--- src/rtl/timing_mon_pkg.sv ---
// Shared types and defaults for the setup/hold timing-check monitor.
package timing_mon_pkg;

  typedef enum logic [1:0] {
    EDGE_RISE = 2'd0,
    EDGE_FALL = 2'd1,
    EDGE_BOTH = 2'd2
  } edge_mode_e;

  typedef enum logic {
    IDLE     = 1'b0,
    HOLD_WIN = 1'b1
  } win_state_e;

  localparam int DEF_NUM_CH = 4;
  localparam int DEF_LIM_W  = 8;
  localparam int DEF_CNT_W  = 8;

  // Event on a registered signal given its previous value and the edge polarity.
  function automatic logic edge_detect(input logic prev, input logic cur, input edge_mode_e mode);
    case (mode)
      EDGE_RISE: return cur & ~prev;
      EDGE_FALL: return ~cur & prev;
      default:   return cur ^ prev;
    endcase
  endfunction

endpackage

--- src/rtl/tchk_channel.sv ---
// One monitored channel: data edge detect, setup/hold interval tracking,
// hold-window FSM, violation pulses, sticky notifier and saturating counter.
module tchk_channel
  import timing_mon_pkg::*;
#(
  parameter int         LIM_W     = DEF_LIM_W,
  parameter int         CNT_W     = DEF_CNT_W,
  parameter edge_mode_e DATA_EDGE = EDGE_RISE
) (
  input  logic             clk,
  input  logic             rst,
  input  logic             data_i,
  input  logic             ref_evt,
  input  logic [LIM_W-1:0] setup_lim,
  input  logic [LIM_W-1:0] hold_lim,
  input  logic             en,
  input  logic             clr,
  output logic             viol_setup,
  output logic             viol_hold,
  output logic             notifier,
  output logic [CNT_W-1:0] cnt
);

  logic             data_q;
  logic             data_prev;
  logic             data_evt;
  logic [LIM_W-1:0] since_cnt;
  logic [LIM_W-1:0] hold_cnt;
  logic [LIM_W-1:0] setup_ivl;
  logic             setup_hit;
  logic             hold_hit;
  win_state_e       state;

  // Data history; reset loads the live input so no event appears right after release.
  always_ff @(posedge clk) begin
    if (rst) begin
      data_q    <= data_i;
      data_prev <= data_i;
    end else begin
      data_q    <= data_i;
      data_prev <= data_q;
    end
  end

  // Event detect and the setup/hold comparisons for this cycle.
  always_comb begin
    data_evt  = edge_detect(data_prev, data_q, DATA_EDGE);
    setup_ivl = data_evt ? '0 : since_cnt;
    setup_hit = ref_evt && (setup_ivl < setup_lim);
    hold_hit  = !ref_evt && (state == HOLD_WIN) && data_evt && (hold_cnt < hold_lim);
  end

  // Cycles since the last data event, parked at all-ones until one has been seen.
  always_ff @(posedge clk) begin
    if (rst) begin
      since_cnt <= '1;
    end else if (data_evt) begin
      since_cnt <= LIM_W'(1);
    end else if (since_cnt != '1) begin
      since_cnt <= since_cnt + 1'b1;
    end
  end

  // Hold window FSM; hold_cnt holds the cycles elapsed since the reference event.
  always_ff @(posedge clk) begin
    if (rst) begin
      state    <= IDLE;
      hold_cnt <= '0;
    end else if (ref_evt) begin
      state    <= HOLD_WIN;
      hold_cnt <= LIM_W'(1);
    end else if (state == HOLD_WIN) begin
      if (hold_cnt >= hold_lim) begin
        state <= IDLE;
      end else if (hold_cnt != '1) begin
        hold_cnt <= hold_cnt + 1'b1;
      end
    end
  end

  // Registered pulses, sticky notifier and saturating count; clr overrides a coincident hit.
  always_ff @(posedge clk) begin
    if (rst) begin
      viol_setup <= 1'b0;
      viol_hold  <= 1'b0;
      notifier   <= 1'b0;
      cnt        <= '0;
    end else begin
      viol_setup <= en & setup_hit;
      viol_hold  <= en & hold_hit;
      if (clr) begin
        notifier <= 1'b0;
        cnt      <= '0;
      end else if (en && (setup_hit || hold_hit)) begin
        notifier <= 1'b1;
        if (cnt != '1) begin
          cnt <= cnt + 1'b1;
        end
      end
    end
  end

endmodule

--- src/rtl/timing_check_mon.sv ---
// Setup/hold timing-check monitor: shared reference edge detect, one
// tchk_channel per data bit, and a combinational counter readout mux.
module timing_check_mon
  import timing_mon_pkg::*;
#(
  parameter int         NUM_CH    = DEF_NUM_CH,
  parameter int         LIM_W     = DEF_LIM_W,
  parameter int         CNT_W     = DEF_CNT_W,
  parameter edge_mode_e DATA_EDGE = EDGE_RISE,
  localparam int        SEL_W     = (NUM_CH > 1) ? $clog2(NUM_CH) : 1
) (
  input  logic              clk,
  input  logic              rst,
  input  logic              ref_i,
  input  logic [NUM_CH-1:0] data_i,
  input  logic [LIM_W-1:0]  setup_lim,
  input  logic [LIM_W-1:0]  hold_lim,
  input  logic              en,
  input  logic              clr,
  input  logic [SEL_W-1:0]  rd_sel,
  output logic [NUM_CH-1:0] viol_setup,
  output logic [NUM_CH-1:0] viol_hold,
  output logic [NUM_CH-1:0] notifier,
  output logic [CNT_W-1:0]  rd_cnt
);

  logic             ref_q;
  logic             ref_prev;
  logic             ref_evt;
  logic [CNT_W-1:0] cnt_arr [NUM_CH];

  // Reference history; reset loads the live input so release does not fake an edge.
  always_ff @(posedge clk) begin
    if (rst) begin
      ref_q    <= ref_i;
      ref_prev <= ref_i;
    end else begin
      ref_q    <= ref_i;
      ref_prev <= ref_q;
    end
  end

  assign ref_evt = ref_q & ~ref_prev;

  for (genvar g = 0; g < NUM_CH; g++) begin : g_ch
    tchk_channel #(
      .LIM_W    (LIM_W),
      .CNT_W    (CNT_W),
      .DATA_EDGE(DATA_EDGE)
    ) u_ch (
      .clk       (clk),
      .rst       (rst),
      .data_i    (data_i[g]),
      .ref_evt   (ref_evt),
      .setup_lim (setup_lim),
      .hold_lim  (hold_lim),
      .en        (en),
      .clr       (clr),
      .viol_setup(viol_setup[g]),
      .viol_hold (viol_hold[g]),
      .notifier  (notifier[g]),
      .cnt       (cnt_arr[g])
    );
  end

  // Readout mux; a select beyond the last channel reads zero.
  always_comb begin
    rd_cnt = '0;
    for (int i = 0; i < NUM_CH; i++) begin
      if (rd_sel == SEL_W'(i)) begin
        rd_cnt = cnt_arr[i];
      end
    end
  end

endmodule
--- config.mk ---
export PLATFORM = ihp-sg13g2
export DESIGN_NAME = timing_check_mon
export DESIGN_NICKNAME = d
export VERILOG_FILES = /design/src/rtl/timing_mon_pkg.sv /design/src/rtl/tchk_channel.sv /design/src/rtl/timing_check_mon.sv
export SDC_FILE = /design/constraint.sdc
export NUM_CORES = 1
export LEC_CHECK = 0
export BUFFER_PORTS_ARGS = -buffer_cell sg13g2_buf_2
export CAP_MARGIN = 20
export CORE_MARGIN = 22
export CORE_UTILIZATION = 55
export CTS_CLUSTER_SIZE = 4
export DETAILED_ROUTE_END_ITERATION = 6
export PLACE_DENSITY = 0.74
export SYNTH_ARGS = -nofsm -noshare
export SYNTH_HDL_FRONTEND = slang
export SYNTH_HIERARCHICAL = 1
export SYNTH_SLANG_ARGS = --single-unit
--- constraint.sdc ---
create_clock -name clk -period 1.7 [get_ports clk]
set_input_delay 0.17 -clock clk [delete_from_list [all_inputs] [get_ports clk]]
set_output_delay 0.17 -clock clk [all_outputs]
set_load 0.01 [all_outputs]
Yosys cells after proc, flatten, opt, wreduce, memory -nomap -nowiden
Cells that the tools add are included.

Memories kept: 0. Output and inout port bits: 20. Bits in latches: 0. Logic and storage cells: 216. Register bits: 122. ROM bits: 0. Input port bits: 27. RAM bits: 0.

Multiply operators: 0. Eq/ne operators: 19. Reductions and logical operators: 56. Order comparisons: 12. Multiplexer cells: 49. Add/sub/neg operators: 12. Bitwise operators: 22. Shifts and indexed selects: 0. Div/mod/pow operators: 0.

Operators by type and width (number): 8-bit 2-to-1 mux (16); 8-bit by 1-bit adder with 8-bit output, second input constant (12); 8-bit != test, second input constant (12); 8-bit less-than comparator (8); 1-bit 2-to-1 mux (33); 8-bit >= comparator (4); 3-bit AND reduction (8); 2-bit nonzero test (12); 1-bit logical AND (20); 1-bit AND (13); 2-bit OR reduction (6); 1-bit NOT (9); 2-bit AND reduction (4); 2-bit != test, second input constant (3); 2-bit equality test, second input constant (2); 1-bit logical OR (4); 2-bit by 1-bit equality test with 1-bit output, second input constant (1); 2-bit zero test (1); 2-bit by 1-bit != test with 1-bit output, second input constant (1); 1-bit zero test (1).

Depth between registers and ports, before layout
Gate-level depths: netlist of the first run.

Word-level depth: 9. Mapped depth: 9. Depth with buffers taken out: 8.

Hierarchy
Netlist of the first run, hierarchy kept.

By module, submodules not included: tchk_channel (instances 4, area an instance 3102.5 sq um, cells each 206); timing_check_mon (instances 1, area an instance 528.0 sq um, cells each 15).

Worst setup path before layout of the first run
OpenSTA, ideal clock, no wires.

Path type: flip-flop to flip-flop. Start: register ref_q. End: register g_ch[0].u_ch.cnt[2]. Arrival: 1.257 ns. Setup slack: 0.304 ns. Library setup time: 0.139 ns. Required time: 1.561 ns. Cell stages (with the launch flop): 10. Clock period less this slack: 1.396 ns. Path buffers: 1. Path through: dfrbpq_1 -> nor2b_1 -> inv_1 -> nor2_1 -> o21ai_1 -> a21oi_1 -> and2_1 -> buf_1 -> o21ai_1 -> a221oi_1.

Longest elaborated chain between the ends: 8. Elaborated cells on any way between the ends: 9. Classes of those cells: bitwise: 1; reduce/logical: 8.

RTL lines: start, declared (line timing_check_mon.sv:27) `logic ref_q;`; start signal, assigned (line timing_check_mon.sv:35) `ref_q <= ref_i;`; start signal, assigned (line timing_check_mon.sv:38) `ref_q <= ref_i;`; 1-bit AND (*) (line timing_check_mon.sv:43) `assign ref_evt = ref_q & ~ref_prev;`; named net ref_evt (line timing_check_mon.sv:29) `logic ref_evt;`; 1-bit zero test (line tchk_channel.sv:50) `hold_hit = !ref_evt && (state == HOLD_WIN) && data_evt && (hold_cnt < hold_lim);`; 1-bit logical AND (3 in series) (line tchk_channel.sv:50); 1-bit logical OR (*) (line tchk_channel.sv:94) `end else if (en && (setup_hit || hold_hit)) begin`; 1-bit logical AND (*) (line tchk_channel.sv:94); 2-bit AND reduction (no line) (*); end signal, assigned (line tchk_channel.sv:97) `cnt <= cnt + 1'b1;`; end, declared (line tchk_channel.sv:21) `output logic [CNT_W-1:0] cnt`.

The timed path passes the listed nets; every way through them passes the cells marked *. A chain may end at the register's enable or synchronous reset.

Final worst setup path of the first run
Start: register g_ch[1].u_ch.hold_cnt[3]. End: register g_ch[1].u_ch.hold_cnt[6].

Longest elaborated chain between the ends: 3. Elaborated cells on any way between the ends: 5. Classes of those cells: add/sub: 1; order compare: 1; eq/ne: 1; bitwise: 1; reduce/logical: 1.

RTL lines: start, declared (line tchk_channel.sv:28) `logic [LIM_W-1:0] hold_cnt;`; start signal, assigned (line tchk_channel.sv:76) `hold_cnt <= hold_cnt + 1'b1;`; 8-bit >= comparator (line tchk_channel.sv:73) `if (hold_cnt >= hold_lim) begin`; 1-bit NOT (no line); 3-bit AND reduction (no line).

Parallel ways exist; a longest one is shown, timed or not.

==> results.json, run 1 <==
{
  "outcome": "finished, violations left",
  "failed_checks": "fanout limit",
  "synthMuxAreaShare_pct": 4.74,
  "internal_power_uw": 7180,
  "critPathMaxFanout": 5,
  "synth_compound_gate_area_share_pct": 14.7,
  "setup.worst_path.class": "reg -> reg",
  "cts.reportedPaths.clkPinSlew_ps": 20,
  "r2r_setup_slk_ps": 220,
  "chipWidth_um": 197,
  "share_clk_of_total_power_pct": 44.0,
  "clock_buffer_count_from_cts": 49,
  "grt_pass1_vias": 6419,
  "share_of_synthesized_cell_area_in_and_or_nand_and_nor_gates_pct": 23.9,
  "fp.dieH_um": 197,
  "worst_hold_path_cells": 3,
  "fin_crit_sh_pct": 87.0,
  "globalRouteOverflowTotal": 0,
  "final_layout_size_suffix_gt1_share_pct": 9.99,
  "cp.arrival_ps": 1720,
  "ir_worst_vdd_v": 0.00863,
  "grt_pass1_wl_mm": 40.4,
  "drt-pass1-iter-count": 4,
  "post_synth_xor_area_fraction_pct": 4.49,
  "path_common_cell": "sg13g2_a221oi_1",
  "holdCritPathClass": "in -> reg",
  "maxCapViolations": 0,
  "critical_path.cell_chain": "nor2b_1 -> a221oi_1 -> a221oi_1 -> o21ai_1 -> buf_1 -> nor4_1 -> xnor2_1 -> nor2_1",
  "drv_fanout": 1,
  "share_of_power_burned_in_combinational_logic_pct": 8.9,
  "crit_path_start_kind": "flip-flop",
  "drt_drc_violations_left": 0,
  "grt.total_usage_pct": 8.91,
  "i_o_pin_cnt": 47,
  "clock_tree_from_tritoncts": "done",
  "cp_slowest_cell": "sg13g2_nor4_1",
  "depth_of_the_most_critical_reg_to_reg_path": 8,
  "synth.lib_cells_used.distinct": 28,
  "p_leak_uw": 0.547,
  "yosys_warning_count": 7,
  "clock-sinks": 122,
  "layout.cells.most_common_list": "122 x sg13g2_dfrbpq_1, 122 x sg13g2_tiehi, 92 x sg13g2_nor2_1",
  "final.setup.tns_ps": 0,
  "timing.rr.end": "g_ch[1].u_ch/hold_cnt[6]",
  "grt_max_degree": 17,
  "power.switching_uw": 1670,
  "p_sw_share_pct": 18.9,
  "routed-via-count": 6335,
  "worst_hold_startpoint": "en",
  "cts.root.buffer_cell": "sg13g2_buf_8",
  "initial_core_util_pct": 55.9,
  "nNetsFinal": 1104,
  "peak_clock_frequency_supported_by_timing_ghz": 0.676,
  "timing.rr.start": "g_ch[1].u_ch/hold_cnt[3]",
  "timing.final.hold_violations": 0,
  "wire_per_inst_um": 23.2,
  "routed_via_density": 5.86,
  "mappedNetlistArea_mm2": 0.0129,
  "ys_seq_area_share_pct": 46.2,
  "gp_congestion": 0.530,
  "synth-seq-cells": 122,
  "detailedRoute.firstIterationViolations": 321,
  "fp-row-count": 40,
  "clk_latency_ps": 370,
  "ratio_of_total_power_to_cell_area_mw_per_mm2": 558,
  "maxSlewViolCount": 0,
  "unrepaired_setup_endpoints_after_global_routing": "no",
  "critPathRequiredTime_ps": 1940,
  "dieArea_mm2": 0.0390,
  "synthesis.area_per_instance_um2": 15.4,
  "n_taps": 0,
  "insertedDiodeCount": 0,
  "design.core.area_mm2": 0.0232,
  "antenna_found_initial": 0,
  "report.power.total_uw": 8850,
  "timing.max_slew.rel_slack_pct": 84.9,
  "setup.worst_path.end_class": "flip-flop",
  "areaGrowthSynthToFinish_pct": 22.6,
  "post_synth_inst_count": 839,
  "ctsLongestPathBuffers": 3,
  "layout_top_registers": "g_ch.u_ch/cnt x32, g_ch.u_ch/hold_cnt x32, g_ch.u_ch/since_cnt x32",
  "fraction_of_power_consumed_by_sequential_logic_pct": 47.1,
  "setup_viol": 0,
  "routed_wirelength_mm": 25.1,
  "timing.hold.worst_endpoint": "g_ch[0].u_ch/viol_hold",
  "io_buffer_count": 46,
  "max_stage_delay_ps": 260,
  "clock_skew_ps": 6.06,
  "max_slew.worst_pin.slew_ps": 378,
  "dominant_combinational_cell_family_by_area_after_synthesis": "simple AND/OR/NAND/NOR gates",
  "final.fill_count": 1136,
  "place_hpwl_mm": 18.6,
  "htree_num_levels": 5,
  "antenna_left": 0,
  "fin_crit_ps": 1480
}
metrics by stage:
stage / util [%] / instances / setup WS [ps] / cell area [µm²] / hold WS [ps]
after detailed placement: 61.3 / 1016 / 59.4 / 14200 / 269
after CTS: 68.3 / 1076 / 140 / 15800 / 95.9
after global routing: 68.5 / 1081 / 27.9 / 15900 / 101
after global placement: 61.3 / 1016 / 135 / 14200 / 267
after floorplan: - / 956 / 304 / 13800 / 202
final: 68.5 / 1081 / 221 / 15900 / 110
layout make-up:
type,instances,area (µm²),area share [%]
clock buffer,49,1500,9.48
clock inverter,6,32.7,0.206
inverter,84,457,2.88
multi-input combinational,606,6200,39.1
sequential,122,5980,37.7
tie,122,885,5.58
timing repair buffer,92,804,5.07
cell usage after synthesis:
library cell       n  share of area, %
sg13g2_a21oi_1    52               3.6
sg13g2_nand3b_1   12               1.2
sg13g2_nand2_1    72               4.0
sg13g2_or2_1       8              0.56
sg13g2_nand4_1    12               1.0
sg13g2_and2_1     28               2.0
sg13g2_buf_2       4              0.28
sg13g2_nor2_1     92               5.2
sg13g2_buf_16      2              0.70
sg13g2_dfrbpq_1  122                46
sg13g2_xnor2_1    40               4.5
sg13g2_mux2_1     17               2.4
sg13g2_nand3_1     4              0.28
sg13g2_nor4_2      4              0.67
sg13g2_a22oi_1    16               1.3
sg13g2_nand2b_1   40               2.8
sg13g2_o21ai_1    88               6.2
sg13g2_buf_1      12              0.67
sg13g2_nor3_1     24               1.7
sg13g2_mux4_1      8               2.4
sg13g2_tiehi       5              0.28
sg13g2_buf_4       4              0.45
sg13g2_nor2b_2     4              0.39
sg13g2_nor2b_1    29               2.0
sg13g2_inv_1      84               3.5
sg13g2_or4_1       4              0.45
sg13g2_nor4_1     20               1.7
sg13g2_a221oi_1   32               3.6
cell families (layout without fill, tap and decap cells):
group | Yosys count | in the layout
AO/OA/AOI/OAI | 188 | 188
multiplexers | 25 | 25
AND/OR/NAND/NOR | 353 | 353
XOR/XNOR | 40 | 40
flip-flops | 122 | 122
buffers and inverters | 106 | 231
other | 5 | 122
layer usage:
layer | share of wire, % | wire [µm] | GRT usage, % | vias up
Metal4 | 3.5 | 866 | 0.0115 | 2
Metal1 | - | - | - | 3353
Metal3 | 42 | 10600 | 13.7 | 155
Metal5 | 0.084 | 21 | 0 | -
Metal2 | 54 | 13600 | 23.0 | 2825
worst max-delay path: cells and delay by family, from the launching register on:
| kind | cells | cell delay (ps) |
|---|---|---|
| xor gates and xnor gates | 1 | 150 |
| DFF | 1 | 210 |
| AOI/OAI and AO/OA | 3 | 440 |
| buffers and inverters | 1 | 140 |
| and+or+nand+nor | 3 | 410 |
how the worst max path moves through the flow:
| stage | start | to | slack, ps | depth (start not counted) |
|---|---|---|---|---|
| 2_1_floorplan | ref_q | g_ch[0].u_ch/cnt[2] | 300 | 9 |
| 3_3_place_gp | hold_lim[0] | g_ch[3].u_ch/cnt[6] | 130 | 8 |
| 3_5_place_dp | hold_lim[0] | g_ch[3].u_ch/cnt[5] | 60 | 8 |
| 4_1_cts | g_ch[3].u_ch/hold_cnt[2] | g_ch[3].u_ch/cnt[5] | 140 | 7 |
| 5_1_grt | g_ch[1].u_ch/hold_cnt[3] | g_ch[1].u_ch/hold_cnt[3] | 30 | 9 |
| 6_report | g_ch[1].u_ch/hold_cnt[3] | g_ch[1].u_ch/hold_cnt[6] | 220 | 8 |
power by group through the flow:
| stage | registers (µW) | clock network, µW | logic, µW |
|---|---|---|---|
| after floorplan | 4160 | 0 | 591 |
| after global placement | 4190 | 0 | 738 |
| after detailed placement | 4200 | 0 | 753 |
| after CTS | 4170 | 3930 | 772 |
| after global routing | 4190 | 4090 | 884 |
| final | 4170 | 3890 | 787 |
what timing repair did:
item,in CTS,in global routing
endpoints found under the setup margin,0,4
setup buffers,0,5
hold buffers,5,0
gates resized for setup,0,1
endpoints found under the hold margin,10,0
No activity file was read; power rests on OpenSTA's default activity.
==> run 2, diff against run 1 <==
Settings changed: REMOVE_ABC_BUFFERS set to 1.
==> run 2 against run 1 <==
Net effect: the flow still finishes with violations (fanout limit); critical path depth is 1 lower; sequential power hardly changed; maximum frequency is 2.9% lower; via count is 1.6% lower; non-clock buffer count stayed put; cell count stayed put; critical endpoint is now g_ch[3].u_ch/cnt[2].
==> results.json, run 2 (synthesis results as in run 1) <==
{
  "layout_top_registers": "g_ch.u_ch/cnt x32, g_ch.u_ch/hold_cnt x32, g_ch.u_ch/since_cnt x32",
  "critPathMaxFanout": 8,
  "nNetsFinal": 1104,
  "outcome": "finished, violations left",
  "routed_via_density": 5.77,
  "grt_pass1_vias": 6297,
  "ctsLongestPathBuffers": 3,
  "critPathRequiredTime_ps": 1910,
  "p_leak_uw": 0.543,
  "ratio_of_total_power_to_cell_area_mw_per_mm2": 558,
  "maxSlewViolCount": 0,
  "cts_resized": 0,
  "place_hpwl_mm": 18.1,
  "drt-pass1-iter-count": 4,
  "ir_worst_vdd_v": 0.00870,
  "maxCapViolations": 0,
  "cts.root.buffer_cell": "sg13g2_buf_8",
  "fp.dieH_um": 197,
  "timing.max_slew.rel_slack_pct": 85.9,
  "grt_pass1_wl_mm": 38.9,
  "routed_wirelength_mm": 24.1,
  "clock_buffer_count_from_cts": 49,
  "number_of_buffers_inserted_by_post_cts_setup_repair": 0,
  "failed_checks": "fanout limit",
  "detailedRoute.firstIterationViolations": 345,
  "final_layout_size_suffix_gt1_share_pct": 9.62,
  "chipWidth_um": 197,
  "use_metal3_pct": 13.5,
  "areaGrowthSynthToFinish_pct": 22.5,
  "layout.cells.most_common_list": "122 x sg13g2_dfrbpq_1, 122 x sg13g2_tiehi, 92 x sg13g2_nor2_1",
  "final.setup.tns_ps": 0,
  "fin_crit_sh_pct": 89.7,
  "setup.worst_path.class": "reg -> reg",
  "peak_clock_frequency_supported_by_timing_ghz": 0.656,
  "grt_max_degree": 17,
  "io_buffer_count": 46,
  "clock_skew_ps": 4.28,
  "metal3_length_mm": 10.7,
  "global_route.peak_usage_layer": "Metal2",
  "n_taps": 0,
  "drt_drc_violations_left": 0,
  "drv_fanout": 1,
  "fin_crit_ps": 1520,
  "globalRouteOverflowTotal": 0,
  "design.core.area_mm2": 0.0232,
  "max_slew.worst_pin.slew_ps": 354,
  "routed-via-count": 6236,
  "setup.worst_path.end_class": "flip-flop",
  "fp-row-count": 40,
  "insertedDiodeCount": 0,
  "metal4_usage_pct": 0.0919,
  "i_o_pin_cnt": 47,
  "setup_viol": 0,
  "metal2_capacity_usage_during_global_routing_pct": 21.5,
  "antenna_found_initial": 0,
  "final.fill_count": 1146,
  "wire_per_inst_um": 22.3,
  "holdCritPathClass": "in -> reg",
  "cts.reportedPaths.clkPinSlew_ps": 20,
  "clock_tree_from_tritoncts": "done",
  "route.metal4.wl_um": 729,
  "antenna_left": 0,
  "timing.final.hold_violations": 0,
  "crit_path_start_kind": "flip-flop",
  "cp.arrival_ps": 1740,
  "routedLengthmetal2_mm": 12.7,
  "gp_congestion": 0.511,
  "initial_core_util_pct": 55.9,
  "dieArea_mm2": 0.0390,
  "clk_latency_ps": 370,
  "unrepaired_setup_endpoints_after_global_routing": "no",
  "clock-sinks": 122,
  "report.power.total_uw": 8850,
  "htree_num_levels": 5,
  "grt.total_usage_pct": 8.57
}
## run 2: cell types whose count changed in the layout (fill, tap and decap cells not counted)
cell            change
sg13g2_nor2b_1      +1
sg13g2_nor2b_2      -1
sg13g2_buf_1        +3
sg13g2_buf_2        -3
## run 2: report_power, final
group / total (µW) / switching, µW / internal [µW]
logic: 780 / 448 / 332
registers: 4180 / 120 / 4060
clock network: 3900 / 1100 / 2790
## run 2: critical path, stage by stage, from the launching register on
cell and delay (ps):
sg13g2_dfrbpq_1 170, sg13g2_nand2b_1 170, sg13g2_nand2_1 120, sg13g2_a22oi_1 130
sg13g2_nand4_1 230, sg13g2_nand2_1 190, sg13g2_nand2_1 170, sg13g2_a221oi_1 190
## run 2: layer usage
layer   vias up  part of all wire [%]
Metal1     3349                     -
Metal2     2779                    53
Metal3      108                    44
Metal4        0                   3.0
Metal5        -                     0
## run 2: worst paths after layout
path / startpoint / end / slack [ps] / cells after the start
worst max-delay path: g_ch[3].u_ch/data_prev / g_ch[3].u_ch/cnt[2] / 180 / 7
worst max register to register: g_ch[3].u_ch/data_prev / g_ch[3].u_ch/cnt[2] / 180 / 7
worst min register to register: g_ch[2].u_ch/since_cnt[0] / g_ch[2].u_ch/since_cnt[0] / 320 / 1
worst min-delay path: rst / g_ch[0].u_ch/state / 20 / 2
## run 2: what timing repair did
| item | in CTS | in global routing |
|---|---|---|
| setup endpoints to repair | 0 | 0 |
| hold buffers | 5 | 0 |
| hold endpoints to repair | 10 | 0 |
## run 2: stage by stage
step	cells	utilization (%)	instance area (µm²)	setup slack [ps]	hold slack [ps]
3_3_place_gp	1021	61.5	14200	123	268
4_1_cts	1081	68.5	15900	215	24.2
2_1_floorplan	934	-	13500	307	202
3_5_place_dp	1021	61.5	14200	119	269
6_report	1081	68.5	15900	176	24.4
5_1_grt	1081	68.5	15900	34.2	24.6
## run 2: cell type report
cell class	count	area, µm²	area share, %
clock inverter	6	32.7	0.206
clock buffer	49	1500	9.49
tie	122	885	5.59
multi-input combinational	606	6200	39.1
timing repair buffer	92	798	5.04
sequential	122	5980	37.7
inverter	84	457	2.88
==> run 3, diff against run 2 <==
Settings changed: SYNTH_HIERARCHICAL 1 to unset, TNS_END_PERCENT set to 1.
==> run 3 against run 2 <==
Net effect: the run still ends with fanout limit unresolved; combinational power rose by 1%; first-iteration DRC count down 10%; cell area is essentially flat; total power about the same; synthesized cell count increased by 1.9%; count of clock-buffer cells in the layout stayed put; maximum frequency decreased by 4.2%; sequential cell count is the same; critical path type unchanged.
==> results.json, run 3 <==
{
  "outcome": "finished, violations left",
  "failed_checks": "fanout limit",
  "worst_hold_path_cells": 3,
  "io_buffer_count": 46,
  "numPlacedInstances": 1005,
  "synthesis.area_per_instance_um2": 15.6,
  "htree_num_levels": 5,
  "ctsLongestPathBuffers": 3,
  "ir_worst_vdd_v": 0.0243,
  "final.setup.tns_ps": 0,
  "most_common_library_cell_in_the_layout_ignoring_fill_and_taps": "sg13g2_tiehi",
  "crit_path_start_kind": "flip-flop",
  "place_ws_ps": -14.5,
  "gp_congestion": 0.501,
  "antenna_left": 0,
  "areaGrowthSynthToFinish_pct": 19.0,
  "wire_per_inst_um": 22.1,
  "post_synth_inst_count": 855,
  "n_taps": 0,
  "fp-row-count": 40,
  "i_o_pin_cnt": 47,
  "clk_latency_ps": 370,
  "chipWidth_um": 200,
  "grt_max_degree": 17,
  "cts.reportedPaths.clkPinSlew_ps": 20,
  "routed-via-count": 6011,
  "setup_ws_ps": 109,
  "peak_clock_frequency_supported_by_timing_ghz": 0.629,
  "clock_buffer_count_from_cts": 49,
  "ys_seq_area_share_pct": 44.9,
  "depth_of_the_most_critical_reg_to_reg_path": 9,
  "max_slew.worst_pin.slew_ps": 334,
  "yosysTopAreaCellShare_pct": 44.9,
  "nNetsFinal": 1088,
  "insertedDiodeCount": 0,
  "critPathRequiredTime_ps": 1910,
  "use_metal3_pct": 13.4,
  "cp.arrival_ps": 1800,
  "metal4_usage_pct": 0,
  "synthTopCellsByCount": "122 x sg13g2_dfrbpq_1, 83 x sg13g2_o21ai_1, 81 x sg13g2_nor2_1, 64 x sg13g2_inv_1, 55 x sg13g2_a21oi_1",
  "stdcell_count": 1065,
  "fin_crit_ps": 1590,
  "post-synth-top-count-cell": "sg13g2_dfrbpq_1",
  "clock_tree_from_tritoncts": "done",
  "grt_pass1_wl_mm": 37.6,
  "p_leak_uw": 0.567,
  "grt.total_usage_pct": 8.20,
  "setup.worst_path.end_class": "flip-flop",
  "fp.dieH_um": 200,
  "fin_crit_sh_pct": 93.6,
  "antenna_found_initial": 0,
  "yosysTopAreaCell": "sg13g2_dfrbpq_1",
  "synth_area_leaders": "sg13g2_dfrbpq_1 45%, sg13g2_o21ai_1 5.7%, sg13g2_nor2_1 4.4%",
  "global_route.peak_usage_layer": "Metal2",
  "layout.cells.most_common_list": "122 x sg13g2_tiehi, 121 x sg13g2_dfrbpq_1, 83 x sg13g2_o21ai_1",
  "drv_fanout": 1,
  "globalRouteOverflowTotal": 0,
  "clock_skew_ps": 13.3,
  "critPathMaxFanout": 8,
  "cts.root.buffer_cell": "sg13g2_buf_8",
  "mappedNetlistArea_mm2": 0.0133,
  "design.core.area_mm2": 0.0234,
  "report.power.total_uw": 8860,
  "routed_via_density": 5.64,
  "synth-seq-cells": 122,
  "routed_wirelength_mm": 23.5,
  "initial_core_util_pct": 56.8,
  "final_layout_size_suffix_gt1_share_pct": 12.0,
  "setup_viol": 0,
  "synth.lib_cells_used.distinct": 40,
  "maxCapViolations": 0,
  "place_hpwl_mm": 18.1,
  "ratio_of_total_power_to_cell_area_mw_per_mm2": 559,
  "timing.max_slew.rel_slack_pct": 86.7,
  "detailedRoute.firstIterationViolations": 310,
  "yosys_most_used_dff": "sg13g2_dfrbpq_1",
  "grt_pass1_vias": 6002,
  "holdCritPathClass": "in -> reg",
  "final.fill_count": 1172,
  "maxSlewViolCount": 0,
  "metal2_capacity_usage_during_global_routing_pct": 20.2,
  "timing.final.hold_violations": 0,
  "layout_top_registers": "g_ch.u_ch.cnt x32, g_ch.u_ch.hold_cnt x32, g_ch.u_ch.since_cnt x32",
  "yosys_warning_count": 1,
  "drt_drc_violations_left": 0,
  "final_hold_slack_ps": 99.6,
  "clock-sinks": 122,
  "setup.worst_path.class": "reg -> reg",
  "unrepaired_setup_endpoints_after_global_routing": "yes",
  "drt-pass1-iter-count": 5,
  "dieArea_mm2": 0.0398
}
## run 3: cell type report
cell class                 count  area [µm²]  share of cell area, %
multi-input combinational    596        6190                   39.1
sequential                   122        5980                   37.7
clock buffer                  49        1500                   9.49
timing repair buffer         105         900                   5.68
tie                          122         885                   5.59
inverter                      65         356                   2.24
clock inverter                 6        32.7                  0.206
## run 3: worst max-delay path, stage by stage (launching register included)
cell and delay [ps]:
sg13g2_dfrbpq_1 200, sg13g2_nor2b_2 110, sg13g2_nor3_2 120, sg13g2_a221oi_1 90, sg13g2_nor3_1 150, sg13g2_a221oi_1 110, sg13g2_nor3_2 130, sg13g2_or2_2 170
sg13g2_nand3_1 120, sg13g2_a221oi_1 220
## run 3: through the flow
stage | instance area, µm² | utilization [%]
after floorplan | 13400 | -
final | 15800 | 67.6
after CTS | 15800 | 67.5
after global placement | 14200 | 60.6
after detailed placement | 14200 | 60.6
after global routing | 15800 | 67.6
## run 3: logic make-up after synthesis
logic type,after synthesis,synth area share [%]
xor gates and xnor gates,45,4.91
DFF,122,44.9
other,1,0.0545
buffers and inverters,136,8.76
and+or+nand+nor,358,24.5
muxes,20,3.93
AOI/OAI and AO/OA,173,13.0
## run 3: layer usage
| metal | share of wire [%] | vias to the layer above | routed length, µm |
|---|---|---|---|
| Metal5 | 0 | - | 0 |
| Metal4 | 2.7 | 0 | 624 |
| Metal3 | 45 | 119 | 10600 |
| Metal2 | 52 | 2626 | 12300 |
| Metal1 | - | 3266 | - |
## run 3: power by group
group | switching [µW] | total (µW) | internal (µW)
combinational | 434 | 788 | 354
clock | 1110 | 3910 | 2790
sequential | 110 | 4160 | 4050
total | 1660 | 8860 | 7200
## run 3: what timing repair did
| item | in CTS | in global routing |
|---|---|---|
| setup buffers | 0 | 0 |
| hold endpoints to repair | 9 | 0 |
| gates resized for setup | 0 | 7 |
| endpoints found under the setup margin | 0 | 15 |
| hold buffers | 5 | 0 |
## run 3: worst paths after layout
check	start	end	slack [ps]
max	g_ch[2].u_ch.hold_cnt[6]	g_ch[2].u_ch.cnt[5]	110
min	clr	g_ch[2].u_ch.cnt[0]	100
max reg2reg	g_ch[2].u_ch.hold_cnt[6]	g_ch[2].u_ch.cnt[5]	110
min reg2reg	g_ch[2].u_ch.notifier	g_ch[2].u_ch.notifier	280
